### config.mk
export PLATFORM = asap7
export DESIGN_NAME = atu_pipe_arbiter_flat
export DESIGN_NICKNAME = d
export VERILOG_FILES = /design/src/rtl/atu_pipe_arbiter_if.sv /design/src/rtl/atu_pipe_arbiter.sv /design/src/flat_wrapper.sv
export SDC_FILE = /design/constraint.sdc
export NUM_CORES = 1
export LEC_CHECK = 0
export ABC_CLOCK_PERIOD_IN_PS = 210
export BUFFER_PORTS_ARGS = -buffer_cell BUFx2_ASAP7_75t_R
export CORE_ASPECT_RATIO = 0.5
export CORE_MARGIN = 1
export CORE_UTILIZATION = 53
export CORNER = BC
export DETAILED_ROUTE_END_ITERATION = 12
export PLACE_DENSITY = 0.77
export SLEW_MARGIN = 30
export SYNTH_ARGS = -nofsm -noshare
export SYNTH_HDL_FRONTEND = slang
export SYNTH_SLANG_ARGS = --single-unit
### constraint.sdc
# times in ps, capacitances in fF
create_clock -name clk -period 210 [get_ports clk]
set_clock_uncertainty 10 [all_clocks]
set_input_delay 52.5 -clock clk [delete_from_list [all_inputs] [get_ports clk]]
set_output_delay 52.5 -clock clk [all_outputs]
set_load 0.5 [all_outputs]
### src/rtl/atu_pipe_arbiter_if.sv
// ---------------------------------------------------------------------------
// atu_pipe_arbiter_if
//   Handshake bundle between the ATU, its two request pipes (patch / pix) and
//   the arbiter that sequences them.
//   slave  : arbiter side (monitors the unit's strobes, drives gated acks,
//            selects and busy)
//   master : unit/pipe side (drives fifo acks and the unit's strobes,
//            observes the arbiter outputs)
// ---------------------------------------------------------------------------
interface atu_pipe_arbiter_if;
    logic patch_fifo_ack;       // patch pipe has data
    logic pix_fifo_ack;         // pix pipe has data
    logic patch_pipe_read_req;  // unit pops the patch pipe
    logic pix_pipe_read_req;    // unit pops the pix pipe
    logic pipe_write_req;       // unit output request
    logic pipe_write_ack;       // output accept
    logic patch_pipe_read_ack;  // gated ack into the unit (patch)
    logic pix_pipe_read_ack;    // gated ack into the unit (pix)
    logic patch_select;         // unit works on the patch pipe
    logic pix_select;           // unit works on the pix pipe
    logic busy;                 // requests in flight inside the unit

    modport slave (
        input  patch_fifo_ack, pix_fifo_ack,
        input  patch_pipe_read_req, pix_pipe_read_req,
        input  pipe_write_req, pipe_write_ack,
        output patch_pipe_read_ack, pix_pipe_read_ack,
        output patch_select, pix_select, busy
    );

    modport master (
        output patch_fifo_ack, pix_fifo_ack,
        output patch_pipe_read_req, pix_pipe_read_req,
        output pipe_write_req, pipe_write_ack,
        input  patch_pipe_read_ack, pix_pipe_read_ack,
        input  patch_select, pix_select, busy
    );
endinterface

### src/rtl/atu_pipe_arbiter.sv
// ---------------------------------------------------------------------------
// atu_pipe_arbiter
//   Shares the address translation unit between the patch (BHU) request pipe
//   and the pixel ld/st request pipe. Round-robin with a bounded burst per
//   grant; the grant only moves once every request in flight has completed.
//
// Ports:
//   clk, rst_n      clock, asynchronous active-low reset
//   atu (slave)     fifo acks / unit strobes in; gated acks, selects, busy out
//   patch_done_cnt  completed patch transactions  (ATU_ARB_STATS_EN only)
//   pix_done_cnt    completed pix transactions    (ATU_ARB_STATS_EN only)
//
// Build option: define ATU_ARB_STATS_EN to add the completion counters.
// ---------------------------------------------------------------------------
module atu_pipe_arbiter #(
    parameter int BURST_LEN = 8,   // 1..255 pops per grant under contention
    parameter int OUT_W     = 3    // outstanding-request counter width
`ifdef ATU_ARB_STATS_EN
    , parameter int CNT_W   = 16   // statistics counter width
`endif
) (
    input  logic              clk,
    input  logic              rst_n,
    atu_pipe_arbiter_if.slave atu
`ifdef ATU_ARB_STATS_EN
    , output logic [CNT_W-1:0] patch_done_cnt
    , output logic [CNT_W-1:0] pix_done_cnt
`endif
);

    typedef enum logic [1:0] {IDLE, PATCH, PIX, DRAIN} state_t;

    localparam logic [7:0]       BURST_MAX = 8'(BURST_LEN);
    localparam logic [OUT_W-1:0] OUT_MAX   = '1;

    state_t           state, state_nxt;
    logic             last_patch, last_patch_nxt;  // previous grant: 1=patch, 0=pix
    logic [7:0]       burst_cnt, burst_nxt;
    logic [OUT_W-1:0] outstanding, out_nxt;
    logic             patch_sel_q, pix_sel_q, busy_q;
    logic             pop, cpl, burst_hit, entering;

    // Gated acks: only the granted pipe can be popped.
    assign atu.patch_pipe_read_ack = atu.patch_fifo_ack & (state == PATCH);
    assign atu.pix_pipe_read_ack   = atu.pix_fifo_ack   & (state == PIX);
    assign atu.patch_select        = patch_sel_q;
    assign atu.pix_select          = pix_sel_q;
    assign atu.busy                = busy_q;

    assign pop = ((state == PATCH) & atu.patch_pipe_read_req) |
                 ((state == PIX)   & atu.pix_pipe_read_req);
    assign cpl = atu.pipe_write_req & atu.pipe_write_ack;

    // Burst limit includes the pop of this cycle, so the BURST_LEN-th pop
    // is the last one: the grant leaves on that same edge.
    assign burst_hit = (burst_cnt == BURST_MAX) ||
                       (pop && (burst_cnt == BURST_MAX - 8'd1));

    always_comb begin
        state_nxt = state;
        case (state)
            IDLE: begin
                if (atu.patch_fifo_ack)    state_nxt = PATCH;
                else if (atu.pix_fifo_ack) state_nxt = PIX;
            end
            PATCH: begin
                if (atu.pix_fifo_ack && (burst_hit || !atu.patch_fifo_ack))
                    state_nxt = DRAIN;
            end
            PIX: begin
                if (atu.patch_fifo_ack && (burst_hit || !atu.pix_fifo_ack))
                    state_nxt = DRAIN;
            end
            DRAIN: begin
                // Unit empty: prefer the other pipe, else give it back.
                if (outstanding == '0) begin
                    if (last_patch) state_nxt = atu.pix_fifo_ack   ? PIX   : PATCH;
                    else            state_nxt = atu.patch_fifo_ack ? PATCH : PIX;
                end
            end
            default: state_nxt = IDLE;
        endcase
    end

    always_comb begin
        last_patch_nxt = last_patch;
        if (state_nxt == PATCH)    last_patch_nxt = 1'b1;
        else if (state_nxt == PIX) last_patch_nxt = 1'b0;

        entering = ((state_nxt == PATCH) || (state_nxt == PIX)) && (state_nxt != state);

        burst_nxt = burst_cnt;
        if (entering)                             burst_nxt = '0;
        else if (pop && (burst_cnt != BURST_MAX)) burst_nxt = burst_cnt + 8'd1;

        // Pop and completion in one cycle cancel; no wrap in either direction.
        out_nxt = outstanding;
        if (pop && !cpl) begin
            if (outstanding != OUT_MAX) out_nxt = outstanding + OUT_W'(1);
        end else if (cpl && !pop) begin
            if (outstanding != '0)      out_nxt = outstanding - OUT_W'(1);
        end
    end

    always_ff @(posedge clk or negedge rst_n) begin
        if (!rst_n) begin
            state       <= IDLE;
            last_patch  <= 1'b0;   // "last = PIX" so a first tie goes to patch
            burst_cnt   <= '0;
            outstanding <= '0;
            patch_sel_q <= 1'b0;
            pix_sel_q   <= 1'b0;
            busy_q      <= 1'b0;
        end else begin
            state       <= state_nxt;
            last_patch  <= last_patch_nxt;
            burst_cnt   <= burst_nxt;
            outstanding <= out_nxt;
            // Selects follow the next state; DRAIN keeps the old owner so the
            // unit can finish its writes. Exclusive by construction.
            patch_sel_q <= (state_nxt == PATCH) || ((state_nxt == DRAIN) &&  last_patch_nxt);
            pix_sel_q   <= (state_nxt == PIX)   || ((state_nxt == DRAIN) && !last_patch_nxt);
            busy_q      <= (out_nxt != '0);
        end
    end

`ifdef ATU_ARB_STATS_EN
    // Completions are credited to whichever select is live in that cycle.
    always_ff @(posedge clk or negedge rst_n) begin
        if (!rst_n) begin
            patch_done_cnt <= '0;
            pix_done_cnt   <= '0;
        end else if (cpl) begin
            if (patch_sel_q) begin
                if (patch_done_cnt != '1) patch_done_cnt <= patch_done_cnt + CNT_W'(1);
            end else if (pix_sel_q) begin
                if (pix_done_cnt != '1)   pix_done_cnt   <= pix_done_cnt + CNT_W'(1);
            end
        end
    end
`endif

endmodule

### src/flat_wrapper.sv
// flat-port wrapper written by rule: the top's interface ports become plain ports
module atu_pipe_arbiter_flat 
#(
    parameter int BURST_LEN = 8,                                            
    parameter int OUT_W     = 3                                        

)
  (clk, rst_n, atu_patch_fifo_ack, atu_pix_fifo_ack, atu_patch_pipe_read_req, atu_pix_pipe_read_req, atu_pipe_write_req, atu_pipe_write_ack, atu_patch_pipe_read_ack, atu_pix_pipe_read_ack, atu_patch_select, atu_pix_select, atu_busy);
  atu_pipe_arbiter_if atu_i ();
  input  logic clk;
  input  logic rst_n;
  input wire logic [$bits(atu_i.patch_fifo_ack)-1:0] atu_patch_fifo_ack;
  input wire logic [$bits(atu_i.pix_fifo_ack)-1:0] atu_pix_fifo_ack;
  input wire logic [$bits(atu_i.patch_pipe_read_req)-1:0] atu_patch_pipe_read_req;
  input wire logic [$bits(atu_i.pix_pipe_read_req)-1:0] atu_pix_pipe_read_req;
  input wire logic [$bits(atu_i.pipe_write_req)-1:0] atu_pipe_write_req;
  input wire logic [$bits(atu_i.pipe_write_ack)-1:0] atu_pipe_write_ack;
  output wire logic [$bits(atu_i.patch_pipe_read_ack)-1:0] atu_patch_pipe_read_ack;
  output wire logic [$bits(atu_i.pix_pipe_read_ack)-1:0] atu_pix_pipe_read_ack;
  output wire logic [$bits(atu_i.patch_select)-1:0] atu_patch_select;
  output wire logic [$bits(atu_i.pix_select)-1:0] atu_pix_select;
  output wire logic [$bits(atu_i.busy)-1:0] atu_busy;
  assign atu_i.patch_fifo_ack = atu_patch_fifo_ack;
  assign atu_i.pix_fifo_ack = atu_pix_fifo_ack;
  assign atu_i.patch_pipe_read_req = atu_patch_pipe_read_req;
  assign atu_i.pix_pipe_read_req = atu_pix_pipe_read_req;
  assign atu_i.pipe_write_req = atu_pipe_write_req;
  assign atu_i.pipe_write_ack = atu_pipe_write_ack;
  assign atu_patch_pipe_read_ack = atu_i.patch_pipe_read_ack;
  assign atu_pix_pipe_read_ack = atu_i.pix_pipe_read_ack;
  assign atu_patch_select = atu_i.patch_select;
  assign atu_pix_select = atu_i.pix_select;
  assign atu_busy = atu_i.busy;
  atu_pipe_arbiter #(.BURST_LEN(BURST_LEN), .OUT_W(OUT_W)) u_core (.clk(clk), .rst_n(rst_n), .atu(atu_i));
endmodule
# Word level (Yosys, flattened, before mapping)
# Index checks and enable logic that the tools add are counted.
# classes
addsub	3
n_eq_ne	11
mux	17
bitwise	6
n_reduce_logical	25
# ops
op	n
two-way mux 2 bit	8
two-way mux 8 bit	2
two-way mux 3 bit	4
logical AND 1 bit	9
adder 8 x 1 -> 8 bit (second input constant)	1
== test 2 bit (second input constant)	4
== test 8 x 3 -> 1 bit (second input constant)	1
== test 8 x 4 -> 1 bit (second input constant)	1
inequality test 8 x 4 -> 1 bit (second input constant)	1
one-hot mux 2 bit (4 select lines)	1
logical OR 1 bit	6
nonzero test 3 bit	2
AND 1 bit	5
zero test 1 bit	5
== test 2 x 1 -> 1 bit (second input constant)	2
adder 3 x 1 -> 3 bit (second input constant)	1
zero test 3 bit	1
inequality test 3 bit (second input constant)	1
subtractor 3 x 1 -> 3 bit (second input constant)	1
zero test 2 bit	1
two-way mux 1 bit	2
inequality test 2 bit	1
nonzero test 2 bit	1
bitwise OR 1 bit	1
# totals
reg_bits	17
input_bits	8
output_inout_bits	5
word_cells	69

# Longest topological paths before layout
# Gate-level depths: netlist of run 1.
# logic_depth
ltp_word	15
depth_mapped	8
mapped_depth_nobuf	6

# Worst setup path after synthesis of run 1
# No wires, ideal clock.
# synth_path
kind	register to register
from	register u_core.burst_cnt[4]
to	register u_core.burst_cnt[0]
setup_time_ps	14.7
arrival_time_ps	209.2
slack_ps	-24.0
stages_incl_launch_ff	8
n_path_buf	1
period_less_slack_ps	234.0
cell_sequence	DFFASRHQNx1 -> AND4x2 -> AND5x2 -> INVx1 -> AOI211x1 -> OA21x2 -> BUFx6f -> OA31x2
# synth_via
elab_chain_len	11
# synth_rtl
element	line_no	text
start: declaration	atu_pipe_arbiter.sv:38	logic [7:0] burst_cnt, burst_nxt;
start signal: assignment	atu_pipe_arbiter.sv:117	burst_cnt <= burst_nxt;
== test 8 x 3 -> 1 bit	atu_pipe_arbiter.sv:57	(pop && (burst_cnt == BURST_MAX - 8'd1));
logical AND 1 bit	atu_pipe_arbiter.sv:57	
logical OR 1 bit	atu_pipe_arbiter.sv:56	assign burst_hit = (burst_cnt == BURST_MAX) ||
logical OR 1 bit, on equally long branches	atu_pipe_arbiter.sv:71, atu_pipe_arbiter.sv:67	
logical AND 1 bit, on equally long branches	atu_pipe_arbiter.sv:71, atu_pipe_arbiter.sv:67	
two-way mux 2 bit, on equally long branches	atu_pipe_arbiter.sv:71, atu_pipe_arbiter.sv:67	
one-hot mux 2 bit (4 select lines)	atu_pipe_arbiter.sv:61	case (state)
== test 2 x 1 -> 1 bit / == test 2 bit (equally long branches)	atu_pipe_arbiter.sv:90	entering = ((state_nxt == PATCH) || (state_nxt == PIX)) && (state_nxt != state);
logical OR 1 bit	atu_pipe_arbiter.sv:90	
logical AND 1 bit	atu_pipe_arbiter.sv:90	
two-way mux 8 bit / nonzero test 2 bit (equally long branches)	-	
# Several ways; a longest one is shown, not always the timed one.
# A chain may end at the register's enable or synchronous reset.

# Worst setup path after layout of run 1
# layout_path
from	register u_core.outstanding[2]
to	register u_core.burst_cnt[0]
# layout_via
elab_chain_len	7
# layout_rtl
element	line_no	text
start: declaration	atu_pipe_arbiter.sv:39	logic [OUT_W-1:0] outstanding, out_nxt;
start signal: assignment	atu_pipe_arbiter.sv:118	outstanding <= out_nxt;
zero test 3 bit *	atu_pipe_arbiter.sv:76	if (outstanding == '0) begin
two-way mux 2 bit *	atu_pipe_arbiter.sv:76	
one-hot mux 2 bit (4 select lines) *	atu_pipe_arbiter.sv:61	
== test 2 x 1 -> 1 bit / == test 2 bit (equally long branches)	atu_pipe_arbiter.sv:90	
logical OR 1 bit	atu_pipe_arbiter.sv:90	
logical AND 1 bit *	atu_pipe_arbiter.sv:90	
two-way mux 8 bit / nonzero test 2 bit (equally long branches)	-	
# Every way passes the cells marked *; elsewhere a longest branch is shown, timed or not.

==> results of run 1 <==
-- critical path, delay by kind of cell (launching register included) --
kind | cells | cell delay, ps
buffers and inverters | 1 | 21
AND/OR/NAND/NOR | 3 | 66
flip-flops | 1 | 51
AO/OA/AOI/OAI | 3 | 63
-- registers in the layout, indices dropped and copies added, names as in the netlist --
register and count:
u_core.atu.busy 1, u_core.atu.patch_select 1, u_core.atu.pix_select 1, u_core.burst_cnt 8, u_core.last_patch 1, u_core.outstanding 3
u_core.state 2
-- how the worst max path moves through the flow --
| stage | start | endpoint | cells after the start |
|---|---|---|---|
| floorplan | u_core.state[0] | u_core.burst_cnt[0] | 7 |
| global placement | atu_patch_pipe_read_req | u_core.burst_cnt[5] | 7 |
| detailed placement | atu_patch_pipe_read_req | u_core.burst_cnt[7] | 7 |
| CTS | u_core.outstanding[2] | u_core.burst_cnt[5] | 7 |
| global route | u_core.outstanding[2] | u_core.burst_cnt[0] | 7 |
| finish | u_core.outstanding[2] | u_core.burst_cnt[0] | 7 |
-- cell type report --
cell class / instances / area (um2) / area share [%]
multi-input combinational: 80 / 10.4 / 42.9
sequential: 17 / 6.44 / 26.7
timing repair buffer: 51 / 4.61 / 19.1
inverter: 19 / 0.889 / 3.68
tap: 28 / 0.816 / 3.38
tie: 17 / 0.744 / 3.08
clock buffer: 4 / 0.292 / 1.21
-- per-stage QoR --
step / total power [mW] / setup TNS (ps)
after floorplan: 0.555 / -189
after global routing: 0.854 / -199
after global placement: 0.723 / -166
after CTS: 0.801 / -180
after detailed placement: 0.728 / -179
final: 0.828 / -142
-- power by group --
group          internal (mW)  leakage [nW]  switching, mW
logic                  0.299          12.5          0.252
registers              0.177          1.91         0.0342
clock network         0.0255         0.174         0.0392
-- cells by family (layout without fill, tap and decap cells) --
group                    Yosys count  in the layout  share of synthesized area, %
other                              1             17                         0.245
XOR/XNOR                           6              6                          5.39
buffers and inverters             22             74                          7.02
adder cells (fa/ha/maj)            1              1                         0.735
flip-flops                        17             17                          36.1
AND/OR/NAND/NOR                   34             34                          20.1
AO/OA/AOI/OAI                     39             39                          30.4
-- what timing repair did --
action                     4_1_cts  5_1_grt
setup endpoints to repair       12       15
setup buffers                    3        3
pin swaps                        2        6
gates resized for setup          3        7
-- cells in the mapped netlist (all sizes together), types with 2 or more instances --
cell type  number  area, um2
OA21            6      0.612
XOR2            4      0.642
AND3            5      0.437
AND4            3      0.321
OA31            8       1.75
OAI21           3      0.350
OR4             4      0.423
AOI21           4      0.467
NOR2            5      0.437
NAND2           4      0.350
DFFASRHQN      17       6.44
INV            19      0.889
BUF             3      0.365
AND2            3      0.262
AO21            8      0.714
XNOR2           2      0.321
OA211           2      0.233
AO32            2      0.233
OR3             6      0.525
AO31            2      0.467
-- metal layers --
layer,routed length [um],share of wire (%),vias to the layer above
M5,12,3.7,0
M2,130,40,753
M1,-,-,545
M7,0,0,-
M4,27,8.3,11
M3,155,48,52
M6,0,0,0
==> metrics.cfg, run 1 <==
[status]
outcome = finished, violations left
violations = negative setup slack

[hold_path]
min_path_type = input pin to asynchronous set/reset pin

[clock_tree]
holdBufCountCts = 0
cts_tree = done
clock_latency_ps = 33
numCtsBuffers = 3
cts_sinks = 17
cts_buffer_depth = 2
htreeDepth = 1
clk_pin_slew_ps = 22
cts-root-buf = BUFx2

[pwr]
peakVddDrop_v = 0.00654
powerDensity_nw_per_um2 = 34300
power.leakage_nw = 14.6

[grt]
gr-max-usage-layer = M2
m3_usage_pct = 14.4
grt_max_degree = 18
grt_pass1_wl_um = 554
grt_pass1_vias = 1302
grt.total_usage_pct = 7.18
use_m2_pct = 15.9
grt_util_m4_pct = 2.07
globalRouteOverflowTotal = 0

[sta]
worst_pin_slew_ps = 55.7
slew_headroom_pct = 82.6
hold_violations = 0
fin_ws_ps = -16.9
holdWs_ps = 12.2
drv_slew = 0
min_period_over_period_pct = 108
max_freq_mhz = 4410
rsz0062_at_grt = yes
period_minus_slack_ps = 227
setup_viol = 10

[route]
drtPass1Iterations = 2
viasPerCell = 6.30
via_count = 1361
drtIter0Drc = 46
drtAntennaViolNets = 0
drc = 0
wire_per_inst_um = 1.51
wirelength_um = 326

[setup_path]
rrSetupSlack_ps = -17
cp_common_cell = AND3x1
r2r_end = u_core.burst_cnt[0]
cp-start-kind = register
required_ps = 221
critPathSlowestCell = DFFASRHQNx1
max_stage_delay_ps = 51
worstPathArrival_ps = 238
reg2reg_from = u_core.outstanding[2]
worstPathCellList = AND3x1 > AND3x1 > OA211x2 > AOI211x1 > BUFx3 > NOR3x2 > OA31x2
worstSetupEndpointType = register
critPathMaxFanout = 8
path_class = register to register
r2r_cells = 7

[floorplanning]
die_x_um = 10.2
rows = 14
start_util_pct = 57.9
die_h_um = 6.11
core_area_um2 = 30.8
io_pins = 13
die-area_um2 = 62.3

[final_layout]
final_cell_mix = 36 x BUFx3, 17 x INVx1, 17 x DFFASRHQNx1, 17 x TIEHIx1, 14 x BUFx2
final_area_um2 = 24.2
fin_util_pct = 78.4
drive_above_1_share_pct = 50.5
fillers = 145
layout_commonest_cell = BUFx3
antennaDiodeCount = 0
area_growth_pct = 35.3
nets = 197
stdcell_count = 216

[placed_design]
place_hpwl_um = 249
dp_cells = 206
placement.io_buffers = 12
dp_slack_ps = -21.7
place_area_um2 = 22.9
place.gp.congestion = 0.534

[logic_synthesis]
yosys_register_bits = 17
synth_ff_type = DFFASRHQNx1
synth_area_per_cell_um2 = 0.149
syn_area_um2 = 17.9
ys_types = 36
async_reset_ff_share_pct = 100
synth_warnings = 1
synthCells = 120
ys_seq_area_share_pct = 36.1

[run]
max_cap_viol_count = 0

Power figures use the tool's default switching activity.
==> run 2, diff against run 1 <==
- MAX_ROUTING_LAYER: unset -> M5
==> metrics.cfg, run 2 (synthesis results as in run 1) <==
[setup_path]
worstPathArrival_ps = 235  ; -2 ps
critPathMaxFanout = 8  ; unchanged
required_ps = 221  ; about the same
critPathSlowestCell = DFFASRHQNx1
path_class = register to register
max_stage_delay_ps = 58  ; +8 ps
crit_family = compound AO/OA/AOI/OAI gates
cp-start-kind = register
worstSetupEndpointType = register
critical_path_buf_inv_count = 1  ; unchanged
worstPathCellList = INVx4 > OR4x1 > AO21x2 > AOI211x1 > OA21x2 > OA31x2

[sta]
slew_headroom_pct = 82.5  ; about the same
hold_violations = 0  ; unchanged
setup_viol = 10  ; unchanged
rsz0062_at_grt = yes
holdWs_ps = 12.2  ; -0.0790 ps
drv_slew = 0  ; unchanged
worst_pin_slew_ps = 56.0  ; +0.260 ps
max_freq_mhz = 4450  ; +1.0%
fin_ws_ps = -14.5  ; +2.34 ps
min_period_over_period_pct = 107  ; -1.1 points
period_minus_slack_ps = 225  ; -2.34 ps

[route]
wire_per_inst_um = 1.58  ; +4.8%
via_count = 1390  ; +2.1%
viasPerCell = 6.47  ; +2.6%
drtAntennaViolNets = 0  ; unchanged
drc = 0  ; unchanged
wirelength_um = 340  ; +4.3%
drtIter0Drc = 23  ; -50%
drtPass1Iterations = 2  ; unchanged

[run]
max_cap_viol_count = 0  ; unchanged

[grt]
grt_max_degree = 18  ; unchanged
grt_pass1_wl_um = 562  ; +1.4%
globalRouteOverflowTotal = 0  ; unchanged
grt_pass1_vias = 1328  ; +2.0%
grt.total_usage_pct = 9.52  ; +2.3 points

[clock_tree]
holdBufCountCts = 0  ; unchanged
clk_pin_slew_ps = 22  ; about the same
cts_buffer_depth = 2  ; unchanged
cts_sinks = 17  ; unchanged
htreeDepth = 1  ; unchanged
cts-root-buf = BUFx2
cts_tree = done
numCtsBuffers = 3  ; unchanged
clock_latency_ps = 33  ; about the same

[floorplanning]
start_util_pct = 57.9  ; unchanged
die_h_um = 6.11  ; unchanged
die_x_um = 10.2  ; unchanged
core_area_um2 = 30.8  ; unchanged
die-area_um2 = 62.3  ; unchanged
io_pins = 13  ; unchanged
rows = 14  ; unchanged

[placed_design]
place_area_um2 = 22.9  ; unchanged
place.gp.congestion = 0.573  ; +7.4%
placement.io_buffers = 12  ; unchanged
dp_cells = 206  ; unchanged
dp_slack_ps = -21.6  ; +0.122 ps
place_hpwl_um = 252  ; +1.2%

[final_layout]
area_growth_pct = 34.3
layout_commonest_cell = BUFx3
final_area_um2 = 24.0  ; -0.72%
regMostFlops = u_core.burst_cnt
largest_reg_flops = 8  ; unchanged
nets = 196  ; -0.51%
antennaDiodeCount = 0  ; unchanged
top_regs = u_core.burst_cnt x8, u_core.outstanding x3, u_core.state x2
drive_above_1_share_pct = 50.3  ; -0.26 points
stdcell_count = 215  ; -0.46%
final_cell_mix = 36 x BUFx3, 17 x INVx1, 17 x DFFASRHQNx1, 17 x TIEHIx1, 14 x BUFx2

[pwr]
p_int_mw = 0.492  ; -2.0%
p_clk_share_pct = 7.8  ; about the same
power.switching_mw = 0.323  ; -0.75%
switching_share_pct = 39.6  ; +0.30 points
peakVddDrop_v = 0.00747  ; +14%
power.leakage_nw = 14.3  ; -1.9%
combPwrFrac_pct = 66.4  ; -0.2 points
powerDensity_nw_per_um2 = 34000  ; -0.77%
p_seq_share_pct = 25.8  ; +0.3 points

[hold_path]
min_path_type = input pin to asynchronous set/reset pin

[status]
violations = negative setup slack
outcome = finished, violations left

-- run 2: worst register-to-register path, stage by stage (launching register included) --
cell and delay (ps):
DFFASRHQNx1 58, INVx4 9, OR4x1 32, AO21x2 26, AOI211x1 17, OA21x2 32
OA31x2 28
-- run 2: what timing repair did --
action | CTS | global route
resized for setup | 2 | 7
pin swaps | 1 | 4
setup buffers | 2 | 3
setup endpoints to repair | 12 | 15
-- run 2: metal layers --
metal  routed length [um]  GRT usage, %
M2                    127          15.4
M3                    175          15.6
M4                     26          2.34
M5                     10          2.07
M6                      0             -
M7                      0             -
-- run 2: layout make-up --
type | instances | area, um2
multi-input combinational | 80 | 10.4
fill | 168 | 6.84
sequential | 17 | 6.44
timing repair buffer | 50 | 4.43
inverter | 19 | 0.889
tap | 28 | 0.816
tie | 17 | 0.744
clock buffer | 4 | 0.292
-- run 2: power by group through the flow --
stage	registers (mW)	logic [mW]	clock network (mW)
2_1_floorplan	0.218	0.337	0
3_3_place_gp	0.215	0.507	0
3_5_place_dp	0.216	0.512	0
4_1_cts	0.212	0.520	0.0641
5_1_grt	0.213	0.561	0.0672
6_report	0.210	0.541	0.0636
-- run 2: path summary, 6_finish.rpt --
| path | start | end | slack (ps) | cells past startpoint |
|---|---|---|---|---|
| max | u_core.state[1] | u_core.burst_cnt[5] | -15 | 6 |
| min | rst_n | u_core.burst_cnt[6] | 12 | 1 |
| max reg2reg | u_core.state[1] | u_core.burst_cnt[5] | -15 | 6 |
| min reg2reg | u_core.outstanding[1] | u_core.outstanding[0] | 43 | 2 |
| max in group asynchronous | rst_n | u_core.last_patch | 164 | 1 |
| min in group clk | atu_pipe_write_ack | u_core.outstanding[0] | 37 | 3 |
-- run 2: through the flow --
stage               setup TNS (ps)  power, mW  utilization [%]
finish                        -128      0.815             77.8
global placement              -166      0.723             74.3
floorplan                     -189      0.555                -
CTS                           -178      0.797             75.9
detailed placement            -178      0.728             74.3
global route                  -169      0.842             77.8
==> run 3, diff against run 2 <==
- ABC_AREA: unset -> 1
- ABC_CLOCK_PERIOD_IN_PS: 210 -> 250
- BUFFER_PORTS_ARGS: -buffer_cell BUFx2_ASAP7_75t_R -> unset
- CORE_ASPECT_RATIO: 0.5 -> unset
- CORE_UTILIZATION: 53 -> 60
- DONT_BUFFER_PORTS: unset -> 1
- PLACE_DENSITY: 0.77 -> 0.78
- clock period: 210 -> 250 ps (I/O delays scaled with it)
==> metrics.cfg, run 3 <==
[logic_synthesis]
synth_area_per_cell_um2 = 0.121  ; -18%
ys_seq_area_share_pct = 35.4  ; -0.69 points
synth_area_leader_cell = DFFASRHQNx1
async_reset_ff_share_pct = 100  ; unchanged
syn_area_um2 = 18.2  ; +2.0%
yosys_register_bits = 17  ; unchanged
synth_area_leaders = DFFASRHQNx1 35%, NAND2x1 8.6%, NOR2x1 8.6%
ys_types = 22  ; -39%
synth_top_area_share_pct = 35.4  ; -0.69 points
yosys-top-cells-count = 33 x INVx1, 18 x NAND2x1, 18 x NOR2x1
synth.most_common_cell = INVx1
synthCells = 150  ; +25%
synth_ff_type = DFFASRHQNx1
synth_warnings = 1  ; unchanged

[sta]
hold_violations = 0  ; unchanged
slew_headroom_pct = 77.8  ; -4.7 points
tns_ps = 0  ; +128 ps
max_freq_mhz = 4320  ; -2.9%
rsz0062_at_grt = no
fin_ws_ps = 18.7  ; +33.2 ps
drv_slew = 0  ; unchanged
worst_pin_slew_ps = 70.9  ; +15.0 ps
setup_viol = 0  ; -10
period_minus_slack_ps = 231  ; +6.80 ps
min_period_over_period_pct = 92.5  ; -14 points

[floorplanning]
die_x_um = 7.51  ; -26%
start_util_pct = 61.8  ; +3.9 points
io_pins = 13  ; unchanged
die_h_um = 7.51  ; +23%
die-area_um2 = 56.4  ; -9.5%
rows = 20  ; +6
core_area_um2 = 29.5  ; -4.4%

[pwr]
combPwrFrac_pct = 61.0  ; -5.4 points
powerDensity_nw_per_um2 = 30800  ; -9.4%
p_int_mw = 0.316  ; -36%
power.leakage_nw = 9.91  ; -31%
p_seq_share_pct = 30.6  ; +4.8 points
switching_share_pct = 50.1  ; +10 points
p_total_mw = 0.632  ; -22%
power.switching_mw = 0.317  ; -2.0%
peakVddDrop_v = 0.0124  ; +66%
p_clk_share_pct = 8.4  ; +0.6 points

[setup_path]
critPathMaxFanout = 6  ; -2
cp-start-kind = register
worstSetupEndpointType = register
r2r_end = u_core.burst_cnt[7]
worstPathArrival_ps = 241  ; +6 ps
required_ps = 260  ; +39 ps
reg2reg_from = u_core.state[1]
rrSetupSlack_ps = 19  ; +33 ps
path_class = register to register
r2r_cells = 9  ; +3

[final_layout]
stdcell_count = 212  ; -1.4%
nets = 181  ; -7.7%
final_cell_mix = 33 x INVx1, 18 x NAND2x1, 18 x NOR2x1, 17 x DFFASRHQNx1, 17 x TIEHIx1
top_regs = u_core.burst_cnt x8, u_core.outstanding x3, u_core.state x2
drive_above_1_share_pct = 20.9  ; -29 points
layout_commonest_cell = INVx1
fillers = 186  ; +11%
antennaDiodeCount = 0  ; unchanged
area_growth_pct = 12.7
regMostFlops = u_core.burst_cnt
largest_reg_flops = 8  ; unchanged
fin_util_pct = 69.7  ; -8.1 points

[clock_tree]
clk_pin_slew_ps = 21  ; about the same
cts_sinks = 17  ; unchanged
clock_latency_ps = 33  ; about the same
cts_resized = 0  ; -2
cts_buffer_depth = 2  ; unchanged
numCtsBuffers = 3  ; unchanged
htreeDepth = 1  ; unchanged
cts_tree = done
cts-root-buf = BUFx2

[grt]
grt_pass1_vias = 1187  ; -11%
globalRouteOverflowTotal = 0  ; unchanged
grt_max_degree = 18  ; unchanged
grt_pass1_wl_um = 498  ; -11%
grt.total_usage_pct = 8.74  ; -0.78 points

[route]
viasPerCell = 5.79  ; -10%
drtPass1Iterations = 2  ; unchanged
drtIter0Drc = 19  ; -17%
drc = 0  ; unchanged
via_count = 1227  ; -12%
drtAntennaViolNets = 0  ; unchanged
wirelength_um = 284  ; -16%
wire_per_inst_um = 1.34  ; -15%

[run]
max_cap_viol_count = 0  ; unchanged

[placed_design]
dp_slack_ps = 23.7  ; +45.3 ps
dp_cells = 207  ; +0.49%
place_hpwl_um = 240  ; -4.6%
placement.io_buffers = 0  ; -12
place.gp.congestion = 0.568  ; -0.84%

[hold_path]
min_path_type = input pin to asynchronous set/reset pin

[status]
outcome = finished, final reports clean

## run 3: repair_timing
item	in CTS	in global routing
hold endpoints to repair	17	0
setup buffers	0	0
hold buffers	1	0
## run 3: layer usage
layer / track usage (%) / wire length (um) / vias to the layer above
M1: - / - / 487
M2: 14.4 / 106 / 672
M3: 13.3 / 141 / 56
M4: 2.39 / 25 / 12
M5: 2.67 / 10 / 0
M6: - / 0 / 0
M7: - / 0 / -
## run 3: worst max path at each step
stage                                from             endpoint  slack [ps]  cells after the start
after floorplan           u_core.state[1]  u_core.burst_cnt[7]          36                      9
after global placement    u_core.state[1]  u_core.burst_cnt[7]          27                      9
after detailed placement  u_core.state[1]  u_core.burst_cnt[7]          24                      9
after CTS                 u_core.state[1]  u_core.burst_cnt[7]          21                      9
after global routing      u_core.state[1]  u_core.burst_cnt[7]          13                      9
final                     u_core.state[1]  u_core.burst_cnt[7]          19                      9
## run 3: power groups by stage
stage,combinational [mW],clock (mW),sequential [mW]
finish,0.386,0.0533,0.194
global route,0.403,0.0569,0.197
CTS,0.387,0.0540,0.194
detailed placement,0.383,0,0.197
global placement,0.378,0,0.196
floorplan,0.352,0,0.193
## run 3: worst max-delay path, cell delays in order (launching register included)
cell and delay, ps:
DFFASRHQNx1 62, INVx3 14, NAND2x2 16, NOR2x2 11
NOR2x2 11, NOR2x1 21, AND3x1 25, NAND2x1 11
XNOR2x2 26, AOI21x1 9
## run 3: kinds of logic (layout without fill, tap and decap cells)
logic type | count (synthesis) | count (layout) | synth area share [%]
buffers and inverters | 36 | 42 | 9.13
flip-flops | 17 | 17 | 35.4
AO/OA/AOI/OAI | 38 | 38 | 22.7
adder cells (fa/ha/maj) | 1 | 1 | 0.721
other | 1 | 17 | 0.240
XOR/XNOR | 5 | 5 | 4.40
AND/OR/NAND/NOR | 52 | 52 | 27.5
## run 3: layout make-up
cell class                      instances  area (um2)  area share (%)
Multi-Input combinational cell         96        10.1            49.0
Timing Repair Buffer                    2       0.160           0.781
Tap cell                               40        1.17            5.68
Tie cell                               17       0.744            3.62
Inverter                               36        1.66            8.10
Sequential cell                        17        6.44            31.4
Clock buffer                            4       0.292            1.42
## run 3: metrics by stage
stage                     area (um2)  hold slack (ps)
after CTS                       20.5             23.8
after detailed placement        20.2             35.9
after global routing            20.5             22.6
after floorplan                 18.9             35.6
final                           20.5             23.4
after global placement          20.2             36.1
